$ cat config.mk
export PLATFORM = ihp-sg13g2
export DESIGN_NAME = ex_mem_skid_reg
export DESIGN_NICKNAME = d
export VERILOG_FILES = /design/src/rtl/ex_mem_skid_reg_pkg.sv /design/src/rtl/ex_mem_skid_reg_skid_entry.sv /design/src/rtl/ex_mem_skid_reg.sv
export SDC_FILE = /design/constraint.sdc
export NUM_CORES = 1
export LEC_CHECK = 0
export ABC_AREA = 1
export BUFFER_PORTS_ARGS = -buffer_cell sg13g2_buf_4
export CAP_MARGIN = 0
export CORE_ASPECT_RATIO = 1.75
export CORE_MARGIN = 20
export CORE_UTILIZATION = 33
export CTS_CLUSTER_SIZE = 4
export DETAILED_ROUTE_END_ITERATION = 16
export PLACE_DENSITY_LB_ADDON = 0.1
export SLEW_MARGIN = 40
export SYNTH_ARGS = -nofsm -noshare
export SYNTH_HDL_FRONTEND = slang
export SYNTH_SLANG_ARGS = --single-unit
$ cat constraint.sdc
create_clock -name clk -period 2.2 [get_ports clk]
set_clock_uncertainty 0.05 [all_clocks]
set_input_delay 0.22 -clock clk [delete_from_list [all_inputs] [get_ports clk]]
set_output_delay 0.22 -clock clk [all_outputs]
set_load 0.01 [all_outputs]
$ cat src/rtl/ex_mem_skid_reg_pkg.sv
// Shared widths and helpers for the EX/MEM pipeline boundary.
// The bundle is packed as {ovf, pc, write_data, mem_we, mem_re, waddr, wen, result}.
package ex_mem_skid_reg_pkg;

  localparam int DATA_W = 32;
  localparam int PC_W   = 32;
  localparam int ENTRIES = 2;

  // Packed bundle width for a given register-address width.
  function automatic int bundle_width(input int addr_w);
    return 1 + PC_W + DATA_W + 1 + 1 + addr_w + 1 + DATA_W;
  endfunction

endpackage

$ cat src/rtl/ex_mem_skid_reg_skid_entry.sv
// One buffer entry: a valid bit plus the packed bundle.
// Clear wins over load; data is only written on load, so an idle entry holds its contents.
module skid_entry #(
  parameter int W = 32
) (
  input  logic         clk,
  input  logic         rst,
  input  logic         load,
  input  logic         clear,
  input  logic [W-1:0] d,
  output logic         valid,
  output logic [W-1:0] q
);

  // Entry register: reset zeroes everything, clear drops only the valid bit.
  always_ff @(posedge clk) begin
    if (!rst) begin
      valid <= 1'b0;
      q     <= '0;
    end else if (clear) begin
      valid <= 1'b0;
    end else if (load) begin
      valid <= 1'b1;
      q     <= d;
    end
  end

endmodule

$ cat src/rtl/ex_mem_skid_reg.sv
// EX/MEM pipeline register with a 2-entry skid buffer and precise overflow exception.
// ex_ready depends only on registered state, so a MEM stall never reaches EX in the same cycle.
// Optional macro EX_MEM_FORWARD_EN adds the fwd_valid/fwd_addr/fwd_data bypass outputs.
module ex_mem_skid_reg
  import ex_mem_skid_reg_pkg::*;
#(
  parameter int ADDR_W = 5,
  parameter int DEPTH  = 2
) (
  input  logic              clk,
  input  logic              rst,
  input  logic              flush,
  input  logic              ex_valid,
  output logic              ex_ready,
  input  logic [DATA_W-1:0] ex_result,
  input  logic              ex_overflow,
  input  logic [PC_W-1:0]   ex_pc,
  input  logic              ex_reg_write_en,
  input  logic [ADDR_W-1:0] ex_reg_write_addr,
  input  logic              ex_mem_read_en,
  input  logic              ex_mem_write_en,
  input  logic [DATA_W-1:0] ex_mem_write_data,
  output logic              mem_valid,
  input  logic              mem_ready,
  output logic [DATA_W-1:0] mem_result,
  output logic [PC_W-1:0]   mem_pc,
  output logic              mem_reg_write_en,
  output logic [ADDR_W-1:0] mem_reg_write_addr,
  output logic              mem_mem_read_en,
  output logic              mem_mem_write_en,
  output logic [DATA_W-1:0] mem_mem_write_data,
  output logic              exc_overflow,
`ifdef EX_MEM_FORWARD_EN
  output logic              fwd_valid,
  output logic [ADDR_W-1:0] fwd_addr,
  output logic [DATA_W-1:0] fwd_data,
`endif
  output logic [PC_W-1:0]   exc_pc
);

  localparam int BW = bundle_width(ADDR_W);

  // The buffer is a fixed main+skid pair; any other depth is a configuration error.
  if (DEPTH != ENTRIES) begin : g_depth_check
    $error("ex_mem_skid_reg: DEPTH must be 2");
  end

  // An overflowing instruction keeps result/pc/addr but loses all architectural side effects.
  function automatic logic [BW-1:0] capture_bundle(
    input logic              ovf,
    input logic [PC_W-1:0]   pc,
    input logic [DATA_W-1:0] wdata,
    input logic              mwe,
    input logic              mre,
    input logic [ADDR_W-1:0] waddr,
    input logic              wen,
    input logic [DATA_W-1:0] result
  );
    return {ovf, pc, wdata, mwe & ~ovf, mre & ~ovf, waddr, wen & ~ovf, result};
  endfunction

  logic          main_valid;
  logic          skid_valid;
  logic [BW-1:0] main_q;
  logic [BW-1:0] skid_q;
  logic [BW-1:0] ex_bundle;
  logic [BW-1:0] main_d;
  logic          main_ovf;
  logic          accept;
  logic          pop;
  logic          load_main;
  logic          load_skid;
  logic          clr_main;
  logic          clr_skid;
  logic          main_from_skid;

  assign ex_bundle = capture_bundle(ex_overflow, ex_pc, ex_mem_write_data, ex_mem_write_en,
                                    ex_mem_read_en, ex_reg_write_addr, ex_reg_write_en,
                                    ex_result);

  assign ex_ready  = rst & ~skid_valid;
  assign mem_valid = rst & main_valid;
  assign accept    = ex_valid & ex_ready;
  assign pop       = mem_valid & mem_ready;

  // Occupancy control: decide which entry loads or clears this cycle, keeping FIFO order.
  always_comb begin
    load_main      = 1'b0;
    load_skid      = 1'b0;
    clr_main       = 1'b0;
    clr_skid       = 1'b0;
    main_from_skid = 1'b0;
    if (flush) begin
      clr_main = 1'b1;
      clr_skid = 1'b1;
    end else if (!main_valid) begin
      load_main = accept;
    end else if (skid_valid) begin
      if (pop) begin
        load_main      = 1'b1;
        main_from_skid = 1'b1;
        clr_skid       = 1'b1;
      end
    end else if (pop) begin
      if (accept) begin
        load_main = 1'b1;
      end else begin
        clr_main = 1'b1;
      end
    end else begin
      load_skid = accept;
    end
  end

  assign main_d = main_from_skid ? skid_q : ex_bundle;

  skid_entry #(.W(BW)) u_main (
    .clk   (clk),
    .rst   (rst),
    .load  (load_main),
    .clear (clr_main),
    .d     (main_d),
    .valid (main_valid),
    .q     (main_q)
  );

  skid_entry #(.W(BW)) u_skid (
    .clk   (clk),
    .rst   (rst),
    .load  (load_skid),
    .clear (clr_skid),
    .d     (ex_bundle),
    .valid (skid_valid),
    .q     (skid_q)
  );

  assign {main_ovf, mem_pc, mem_mem_write_data, mem_mem_write_en, mem_mem_read_en,
          mem_reg_write_addr, mem_reg_write_en, mem_result} = main_q;

  assign exc_overflow = mem_valid & main_ovf & mem_ready;
  assign exc_pc       = mem_pc;

`ifdef EX_MEM_FORWARD_EN
  logic fwd_addr_nz;
  assign fwd_addr_nz = (mem_reg_write_addr != '0);
  assign fwd_valid   = mem_valid & mem_reg_write_en & fwd_addr_nz;
  assign fwd_addr    = fwd_addr_nz ? mem_reg_write_addr : '0;
  assign fwd_data    = fwd_addr_nz ? mem_result : '0;
`endif

endmodule

==> results of run 1 <==
[logic make-up after synthesis]
| kind of cell | Yosys count | share of synthesized area [%] |
|---|---|---|
| buffers and inverters | 446 | 16.0 |
| other | 1 | 0.0350 |
| AND/OR/NAND/NOR | 550 | 20.1 |
| AO/OA/AOI/OAI | 314 | 13.7 |
| flip-flops | 212 | 50.1 |
[metrics by stage]
stage / utilization, % / hold WS, ps / std cells / cell area (um2)
after floorplan: - / 221 / 1734 / 22300
after global placement: 40.5 / 230 / 1906 / 24900
after detailed placement: 40.5 / 234 / 1906 / 24900
after CTS: 45.3 / 23.7 / 1972 / 27900
after global routing: 45.3 / 28.4 / 1972 / 27900
final: 45.3 / 70.7 / 1972 / 27900
[power by group through the flow]
stage / Clock (mW) / Combinational [mW] / Sequential (mW)
finish: 5.85 / 0.670 / 5.41
global route: 6.12 / 0.759 / 5.42
CTS: 5.95 / 0.682 / 5.41
detailed placement: 0 / 0.676 / 5.45
global placement: 0 / 0.677 / 5.44
floorplan: 0 / 0.391 / 5.42
[critical path, cell delays in order]
cell           delay, ps
dlygate4sd3_1        380
buf_4                110
inv_1                 50
nand3_1               80
buf_1                220
buf_1                190
buf_1                150
buf_1                160
nand2_1               80
o21ai_1               50
nor2_1                50
nor2_1                70
[state kept, by name (all words and copies together), names as in the netlist]
signal        cells
u_main.q        105
u_skid.q        105
u_main.valid      1
u_skid.valid      1
[placed cells by master (no fill, tap or decap), types with 2 or more instances in the layout]
cell type / netlist / final
a21oi_1: 106 / 106
buf_1: 169 / 138
buf_16: 1 / 65
buf_2: 34 / 10
buf_4: 4 / 252
dfrbpq_1: 212 / 212
inv_1: 216 / 216
nand2_1: 294 / 294
nand2_2: 30 / 30
nor2_1: 207 / 207
nor2_2: 8 / 8
nor2b_1: 4 / 4
nor3_1: 2 / 2
nor4_1: 2 / 2
o21ai_1: 208 / 208
tiehi: 1 / 212
[what timing repair did]
action | 4_1_cts | 5_1_grt
hold buffers | 1 | 0
endpoints found under the hold margin | 1 | 0
setup endpoints to repair | 0 | 0
[final cells by class]
| class | instances | area (um2) | area share [%] |
|---|---|---|---|
| flip-flops and latches | 212 | 10400 | 37.3 |
| multi-input cells | 864 | 7010 | 25.2 |
| repair buffers | 402 | 4790 | 17.2 |
| clock buffers | 65 | 2950 | 10.6 |
| tie cells | 212 | 1540 | 5.52 |
| inverters | 217 | 1190 | 4.26 |
[worst paths after layout]
| path | endpoint | slack, ps | cells after the start |
|---|---|---|---|
| max | u_main.q[54] | 480 | 12 |
| min | u_main.q[18] | 70 | 3 |
| max reg2reg | u_main.q[54] | 620 | 10 |
| min reg2reg | u_skid.q[52] | 240 | 2 |
[routing by layer]
metal	GRT usage [%]	vias to the layer above	part of all wire, %
Metal1	-	5393	-
Metal2	16.6	3917	53
Metal4	0	0	0.24
Metal3	11.4	29	46
Metal5	0	-	0
==> reports/qor.yml, run 1 <==
cells_and_area:
  final_nets: 2081
  diodes: 0
  area_growth_pct: 34.4
  nFillCells: 3839
  drive_gt1_share_pct: 18.7
route:
  vias: 9339
  drc_errors: 0
  antenna_left: 0
  wl_metal3_um: 20300
  metal2_length_um: 23300
  vias_per_cell: 4.74
  metal4WireLength_um: 107
  dr.pass1.iters: 4
  drt_iter0_markers: 280
  wirelength_um: 43800
  wl_per_cell_um: 22.2
clock_network:
  cts_buffers: 62
  clock_sinks: 212
  cts-root-buf: "buf_16"
  cts_tree: "built"
  cts_buffer_depth: 3
  post-cts-setup-buffer-count: 0
  worstSkewPairLatency_ps: 280
  cts.repair.resized: 0
  cts_max_level: 3
  clkSlewWorstSetupHoldPaths_ps: 20
logic_synthesis:
  synth_cell_types: 21
  synth_area_mm2: 0.0207
  synth.most_common_cell: "nand2_1"
  ys_seq_elements: 212
  yosysTopAreaCell: "dfrbpq_1"
  synthFlopType: "dfrbpq_1"
  syn_area_per_cell_um2: 13.6
  yosysSeqAreaShare_pct: 50.1
  synth_top_cell_area_share_pct: 50.1
  synthCells: 1523
  synth.area.top_cells: "dfrbpq_1 (50%), nand2_1 (10%), o21ai_1 (9.1%), nor2_1 (7.2%), buf_1 (5.9%)"
  synthTopCellsByCount: "nand2_1 (294), inv_1 (216), dfrbpq_1 (212)"
  yosys_warnings: 1
die:
  core.rowCount: 86
  die_area_mm2: 0.0852
  boundaryPins: 249
  die_w_um: 229
  dieHeight_um: 371
  nWellTaps: 0
  start_util_pct: 33.7
  core_mm2: 0.0615
timing:
  setup_viol: 0
  max_slew_margin_pct: 90.9
  fmax_mhz: 582
  worst_pin_slew_ps: 227
  hold_viol_final: 0
  fin_crit_ps: 1720
  drv_fanout: 0
  final_max_slew_viol_count: 0
  fin_tns_setup_ps: 0
  fin_crit_sh_pct: 78.1
  rsz0062_at_grt: "false"
  setup_slack_ps: 483
power:
  power_mw: 11.9
  switching_share_pct: 16.4
  netSwitchingPower_mw: 1.96
  p_int_mw: 9.96
  pwr-share-seq_pct: 45.3
  power.density_mw_per_mm2: 428
  comb_power_share_pct: 5.6
  p_leak_nw: 2280
  clkPwrFrac_pct: 49.0
  ir_worst_vdd_mv: 7.05
setup_path:
  crit_start: "flush"
  start_kind: "input port"
  rr_startpoint: "u_main.valid"
  cp.arrival_ps: 1820
  crit_path_end_kind: "flop"
  path_class: "in2reg"
  path_max_fanout: 8
  required_ps: 2300
min_path:
  min-delay-path-class: "in2reg"
  hp-start: "rst"
global_route:
  grt.total_usage_pct: 6.89
  antenna_found_initial: 0
  grt_first_pass_wirelength_um: 67100
  overflow: 0
  grt_pass1_vias: 9818
  grt_max_degree: 9
outcome:
  status: "finished clean"
place:
  place_congestion: 0.535
  place_hpwl_um: 35400
  pre_cts_slack_ps: 433
  numPortBuffers: 248
flow_run:
  maxCapViolations: 0
No activity file was read; power rests on OpenSTA's default activity.
==> inputs of run 2 (changes only) <==
Clock period 2.2 ns to 1.77 ns, I/O delays scaled along.
==> run 2 against run 1 <==
  * Sequential power increased by 24%
  * Global-route usage is 0.061 points higher
  * Flip-flop and latch count did not move
  * Combinational power up 24%
  * Clock-buffer cell count stayed put
  * Utilization grew 0.059 points
  * Routed wire length grew 0.43%
  * Largest cell class unchanged
  * Largest power group unchanged
==> reports/qor.yml, run 2 (same netlist as run 1, synthesis figures left out) <==
cells_and_area:
  final_common_cell: "nand2_1"  # unchanged
  area_growth_pct: 34.6  # was 34.4%
  final_nets: 2088  # was 2,081
  nFillCells: 3817  # was 3,839
  layout_common_cells: "nand2_1 (294), buf_4 (251), inv_1 (216)"  # was nand2_1 (294), buf_4 (252), inv_1 (216)
  final_cell_area_mm2: 0.0279  # about the same
  reg.largest.list: "u_main.q: 105 flops, u_skid.q: 105 flops"  # unchanged
  diodes: 0  # unchanged
  utilization_pct: 45.4  # was 45.3%
  drive_gt1_share_pct: 18.5  # was 18.7%
place:
  place_hpwl_um: 35700  # was 35,400 um
  place_congestion: 0.536  # was 0.535
  numPortBuffers: 248  # unchanged
  postPlaceCellArea_mm2: 0.0249  # about the same
power:
  ir_worst_vdd_mv: 9.98  # was 7.05 mV
  power_mw: 14.8  # was 11.9 mW
  power.density_mw_per_mm2: 532  # was 428 mW/mm2
  p_leak_nw: 2280  # about the same
die:
  dieHeight_um: 371  # unchanged
  core_mm2: 0.0615  # unchanged
  start_util_pct: 33.7  # unchanged
  nWellTaps: 0  # unchanged
  die_area_mm2: 0.0852  # unchanged
  core.rowCount: 86  # unchanged
  boundaryPins: 249  # unchanged
  die_w_um: 229  # unchanged
timing:
  rsz0062_at_grt: "false"  # unchanged
  hold_viol_final: 0  # unchanged
  fin_crit_sh_pct: 93.0
  setup_viol: 0  # unchanged
  whs_ps: 55.8  # was 70.7 ps
  worst_pin_slew_ps: 195  # was 227 ps
  fin_crit_ps: 1650
  final_max_slew_viol_count: 0  # unchanged
  fmax_mhz: 608
  drv_fanout: 0  # unchanged
  max_slew_margin_pct: 92.2  # was 90.9%
  fin_tns_setup_ps: 0  # unchanged
setup_path:
  reg2reg_depth: 12  # was 10
  timing.rr.end: "u_main.q[8]"  # was u_main.q[54]
  path_max_fanout: 8  # unchanged
  crit_path_end_kind: "flop"  # unchanged
  path_common_cell: "nand2_1"  # was buf_1
  start_kind: "input port"  # unchanged
  rr_startpoint: "u_main.valid"  # unchanged
  path_class: "in2reg"  # unchanged
  required_ps: 1880  # was 2300 ps
  cpMaxStageDelayCell: "dlygate4sd3_1"  # unchanged
  cpPeakStageDelay_ps: 360  # was 380 ps
  reg2reg_slack_ps: 330  # was 620 ps
  worstPathCellList: "dlygate4sd3_1 > buf_4 > nand2_2 > nor2b_2 > nand3_1 > buf_1 > nand2_1 > nand2_1 > buf_4 > buf_1 > buf_1 > nand2_1 > nand2_1 > nor2_1"  # was dlygate4sd3_1 > buf_4 > inv_1 > nand3_1 > buf_1 > buf_1 > buf_1 > buf_1 > nand2_1 > o21ai_1 > nor2_1 > nor2_1
  cp.arrival_ps: 1750  # was 1820 ps
global_route:
  grt_max_degree: 9  # unchanged
  grt_pass1_vias: 9945  # was 9,818
  antenna_found_initial: 0  # unchanged
  grt.total_usage_pct: 6.95  # was 6.89%
  grt_first_pass_wirelength_um: 67700  # was 67,100 um
  overflow: 0  # unchanged
clock_network:
  clock_sinks: 212  # unchanged
  cts_max_level: 3  # unchanged
  cts.repair.resized: 0  # unchanged
  cts_buffer_depth: 3  # unchanged
  cts_buffers: 62  # unchanged
  cts-root-buf: "buf_16"  # unchanged
  clkSlewWorstSetupHoldPaths_ps: 20  # about the same
  worstSkewPairLatency_ps: 280  # about the same
  cts_tree: "built"  # unchanged
min_path:
  hp-start: "ex_result[18]"  # was rst
  min_to: "u_skid.q[18]"  # was u_main.q[18]
  min-delay-path-class: "in2reg"  # unchanged
  hold_depth: 3  # unchanged
flow_run:
  maxCapViolations: 0  # unchanged
route:
  vias: 9396  # was 9,339
  drt_iter0_markers: 311  # was 280
  drc_errors: 0  # unchanged
  wl_per_cell_um: 22.2  # about the same
  wirelength_um: 44000  # was 43,800 um
  dr.pass1.iters: 4  # unchanged
  vias_per_cell: 4.75  # was 4.74
  antenna_left: 0  # unchanged
outcome:
  status: "finished clean"  # unchanged
==> run 2: changes by cell type in the layout (fill, tap and decap cells not counted), sizes merged <==
cell	previous run	this run
buf	466	472
dlygate4sd3	1	2
==> run 2: timing repair <==
action | in CTS | in global routing
setup buffers | 0 | 2
endpoints found under the hold margin | 5 | 0
hold buffers | 2 | 0
endpoints found under the setup margin | 0 | 1
==> run 2: where the power goes <==
group / switching [mW] / internal (mW)
logic: 0.427 / 0.403
registers: 0.0532 / 6.67
clock network: 1.96 / 5.31
==> run 2: worst max-delay path by stage <==
stage | slack, ps | start | end
after CTS | 150 | rst | u_main.q[81]
after detailed placement | 220 | rst | u_main.q[81]
after floorplan | 630 | rst | u_main.q[59]
after global placement | 260 | rst | u_main.q[40]
after global routing | 4 | rst | u_main.q[3]
final | 120 | rst | u_main.q[8]
==> run 2: per-layer routing <==
| layer | part of all wire, % | track usage, % | wire [um] | vias up |
|---|---|---|---|---|
| Metal5 | 0 | 0 | 0 | - |
| Metal4 | 0.75 | 0 | 329 | 0 |
| Metal3 | 46 | 11.4 | 20300 | 49 |
| Metal2 | 53 | 16.8 | 23400 | 3932 |
| Metal1 | - | - | - | 5415 |
==> run 2: worst max-delay path, delay by kind of cell <==
kind | cells | cell delay [ps]
buffers and inverters | 6 | 1030
AND/OR/NAND/NOR | 8 | 530
==> run 2: final cells by class <==
cell class,instances,area [um2],share of cell area [%]
clock buffer,65,2950,10.6
inverter,217,1190,4.25
multi-input combinational,864,7010,25.1
sequential,212,10400,37.2
tie,212,1540,5.52
timing repair buffer,409,4830,17.3
==> run 2: through the flow <==
step	instances	worst slack (ps)
6_report	1979	124
5_1_grt	1979	3.89
4_1_cts	1977	151
3_5_place_dp	1910	219
3_3_place_gp	1910	262
2_1_floorplan	1734	628
==> inputs of run 3 (changes only) <==
Settings changed: SYNTH_HIERARCHICAL set to 1.
==> run 3 against run 2 <==
  * Utilization fell by 2.5 points
  * Via count increased by 14%
  * Register-to-register slack worse by 100 ps
  * Critical path type unchanged
  * Highest routed layer unchanged
==> reports/qor.yml, run 3 <==
outcome:
  status: "finished clean"  # unchanged
setup_path:
  cpPeakStageDelay_ps: 370  # was 360 ps
  path_common_cell: "buf_1"  # was nand2_1
  cp.arrival_ps: 1830  # was 1750 ps
  required_ps: 1880  # about the same
  path_max_fanout: 8  # unchanged
  reg2reg_depth: 11  # was 12
  cpMaxStageDelayCell: "dlygate4sd3_1"  # unchanged
  timing.rr.end: "u_main/q[60]"  # was u_main.q[8]
  reg2reg_slack_ps: 230  # was 330 ps
  path_class: "in2reg"  # unchanged
  start_kind: "input port"  # unchanged
  crit_path_end_kind: "flop"  # unchanged
  worstPathCellList: "dlygate4sd3_1 > buf_4 > nand2_2 > nor2b_2 > nand3_1 > buf_1 > buf_1 > buf_1 > buf_1 > nand2_1 > nand2_1 > nand2b_2 > nor2b_2"  # was dlygate4sd3_1 > buf_4 > nand2_2 > nor2b_2 > nand3_1 > buf_1 > nand2_1 > nand2_1 > buf_4 > buf_1 > buf_1 > nand2_1 > nand2_1 > nor2_1
  rr_startpoint: "u_main/valid"  # was u_main.valid
cells_and_area:
  final_nets: 2419  # was 2,088
  final_cell_area_mm2: 0.0325  # was 0.0279 mm2
  drive_gt1_share_pct: 34.0  # was 18.5%
  layoutNonFillerInstCount: 2310  # was 1,979
  area_growth_pct: 28.3  # was 34.6%
  final_common_cell: "nand2_1"  # unchanged
  layout_common_cells: "nand2_1 (432), buf_4 (257), inv_1 (213)"  # was nand2_1 (294), buf_4 (251), inv_1 (216)
  reg.largest.list: "u_main/q: 105 flops, u_skid/q: 105 flops"  # was u_main.q: 105 flops, u_skid.q: 105 flops
  diodes: 0  # unchanged
  nFillCells: 4824  # was 3,817
power:
  power.density_mw_per_mm2: 458  # was 532 mW/mm2
  pwr-share-seq_pct: 44.7  # was 45.3%
  clkPwrFrac_pct: 49.5  # was 49.1%
  ir_worst_vdd_mv: 18.0  # was 9.98 mV
  comb_power_share_pct: 5.8  # was 5.6%
  switching_share_pct: 16.6  # was 16.5%
  p_leak_nw: 2930  # was 2280 nW
  netSwitchingPower_mw: 2.48  # was 2.44 mW
  p_int_mw: 12.4  # about the same
clock_network:
  clkSlewWorstSetupHoldPaths_ps: 20  # about the same
  cts-root-buf: "buf_16"  # unchanged
  worstSkewPairLatency_ps: 280  # about the same
  cts_buffer_depth: 3  # unchanged
  cts_buffers: 62  # unchanged
  clock_sinks: 212  # unchanged
  cts_tree: "built"  # unchanged
  cts_max_level: 3  # unchanged
global_route:
  grt_first_pass_wirelength_um: 80800  # was 67,700 um
  antenna_found_initial: 0  # unchanged
  overflow: 0  # unchanged
  grt.total_usage_pct: 6.97  # was 6.95%
  grt_pass1_vias: 11500  # was 9,945
  grt_max_degree: 9  # unchanged
timing:
  setup_slack_ps: 48.9  # was 124 ps
  setup_viol: 0  # unchanged
  max_slew_margin_pct: 89.1  # was 92.2%
  fin_crit_sh_pct: 97.2  # was 93.0%
  whs_ps: 79.2  # was 55.8 ps
  fmax_mhz: 581  # was 608 MHz
  fin_crit_ps: 1720  # was 1650 ps
  drv_fanout: 0  # unchanged
  rsz0062_at_grt: "true"  # was false
  hold_viol_final: 0  # unchanged
  final_max_slew_viol_count: 0  # unchanged
  worst_pin_slew_ps: 274  # was 195 ps
logic_synthesis:
  synth.area.top_cells: "dfrbpq_1 (41%), nand2_1 (12%), nand2_2 (8.7%), nand2b_2 (5.7%), nor2b_2 (5.1%)"  # was dfrbpq_1 (50%), nand2_1 (10%), o21ai_1 (9.1%), nor2_1 (7.2%), buf_1 (5.9%)
  yosys_warnings: 5  # was 1
  synth_top_cell_area_share_pct: 41.0  # was 50.1%
  synth_area_mm2: 0.0253  # was 0.0207 mm2
  yosysSeqAreaShare_pct: 41.0  # was 50.1%
  ys_seq_elements: 212  # unchanged
  synthFlopType: "dfrbpq_1"  # unchanged
  synthTopCellsByCount: "nand2_1 (432), inv_1 (213), dfrbpq_1 (212)"  # was nand2_1 (294), inv_1 (216), dfrbpq_1 (212)
  yosysTopAreaCell: "dfrbpq_1"  # unchanged
  synthCells: 1751  # was 1,523
  synth.most_common_cell: "nand2_1"  # unchanged
  syn_area_per_cell_um2: 14.5  # was 13.6 um2
  synth_cell_types: 23  # was 21
place:
  pre_cts_slack_ps: 90.8  # was 219 ps
  postPlaceCellArea_mm2: 0.0294  # was 0.0249 mm2
  place_inst: 2241  # was 1,910
  numPortBuffers: 248  # unchanged
  place_congestion: 0.539  # was 0.536
  place_hpwl_um: 41800  # was 35,700 um
route:
  wirelength_um: 52900  # was 44,000 um
  wl_per_cell_um: 22.9  # was 22.2 um
  vias: 10700  # was 9,396
  vias_per_cell: 4.65  # was 4.75
  antenna_left: 0  # unchanged
  drt_iter0_markers: 289  # was 311
  drc_errors: 0  # unchanged
  dr.pass1.iters: 4  # unchanged
die:
  start_util_pct: 33.4  # was 33.7%
  nWellTaps: 0  # unchanged
  boundaryPins: 249  # unchanged
  core.rowCount: 96  # was 86
  die_w_um: 249  # was 229 um
  die_area_mm2: 0.101  # was 0.0852 mm2
  dieHeight_um: 406  # was 371 um
  core_mm2: 0.0758  # was 0.0615 mm2
min_path:
  min_to: "u_skid/q[101]"  # was u_skid.q[18]
  hp-start: "ex_pc[29]"  # was ex_result[18]
  hold_depth: 3  # unchanged
  min-delay-path-class: "in2reg"  # unchanged
flow_run:
  maxCapViolations: 0  # unchanged
[run 3: cell types whose count changed in the layout (fill, tap and decap cells not counted), sizes merged, moves of 105 or more]
cell | previous run | this run
a21oi | 106 | 1
o21ai | 208 | 2
nand3 | 1 | 108
nand2 | 324 | 635
nor2b | 5 | 217
nand2b | 0 | 211
nor2 | 215 | 4
[run 3: cell families after synthesis]
| group | synth area share [%] |
|---|---|
| simple gates | 44.1 |
| buf+inv | 14.7 |
| compound gates | 0.107 |
| other cells | 0.0573 |
| flops | 41.0 |
[run 3: per-layer routing]
layer	GRT usage, %	wire length (um)
Metal2	16.7	28200
Metal4	0	181
Metal3	11.7	24500
Metal5	0	0
[run 3: timing repair]
item | in CTS | in global routing
resized for setup | 0 | 14
hold buffers | 1 | 0
setup endpoints to repair | 0 | 93
hold endpoints to repair | 2 | 0
setup buffers | 0 | 3
[run 3: power by group through the flow]
stage / logic [mW] / registers, mW / clock network [mW]
final: 0.865 / 6.65 / 7.36
after global routing: 0.955 / 6.66 / 7.69
after global placement: 0.871 / 6.70 / 0
after floorplan: 0.520 / 6.70 / 0
after detailed placement: 0.868 / 6.70 / 0
after CTS: 0.874 / 6.65 / 7.46
[run 3: area by class of cell]
| class | instances | area, um2 | share of cell area [%] |
|---|---|---|---|
| Clock buffer | 65 | 2950 | 9.08 |
| Inverter | 218 | 1200 | 3.70 |
| Multi-Input combinational cell | 1180 | 11200 | 34.5 |
| Sequential cell | 212 | 10400 | 32.0 |
| Tie cell | 212 | 1540 | 4.74 |
| Timing Repair Buffer | 423 | 5190 | 16.0 |
[run 3: worst max-delay path by stage]
stage	startpoint	endpoint	slack (ps)
2_1_floorplan	u_main/valid	u_main/q[50]	330
3_3_place_gp	flush	u_main/q[50]	120
3_5_place_dp	rst	u_skid/q[88]	90
4_1_cts	rst	u_skid/q[11]	20
5_1_grt	rst	u_main/q[62]	-20
6_report	rst	u_main/q[60]	50
[run 3: worst max-delay path: cells and delay by family]
kind | cells | cell delay [ps]
buffers and inverters | 6 | 1090
AND/OR/NAND/NOR | 7 | 580
[run 3: stage by stage]
| stage | power, mW | TNS (ps) | util (%) |
|---|---|---|---|
| final | 14.9 | 0 | 42.9 |
| after CTS | 15.0 | 0 | 42.8 |
| after floorplan | 7.22 | 0 | - |
| after detailed placement | 7.57 | 0 | 38.9 |
| after global routing | 15.3 | -100 | 42.9 |
| after global placement | 7.57 | 0 | 38.9 |
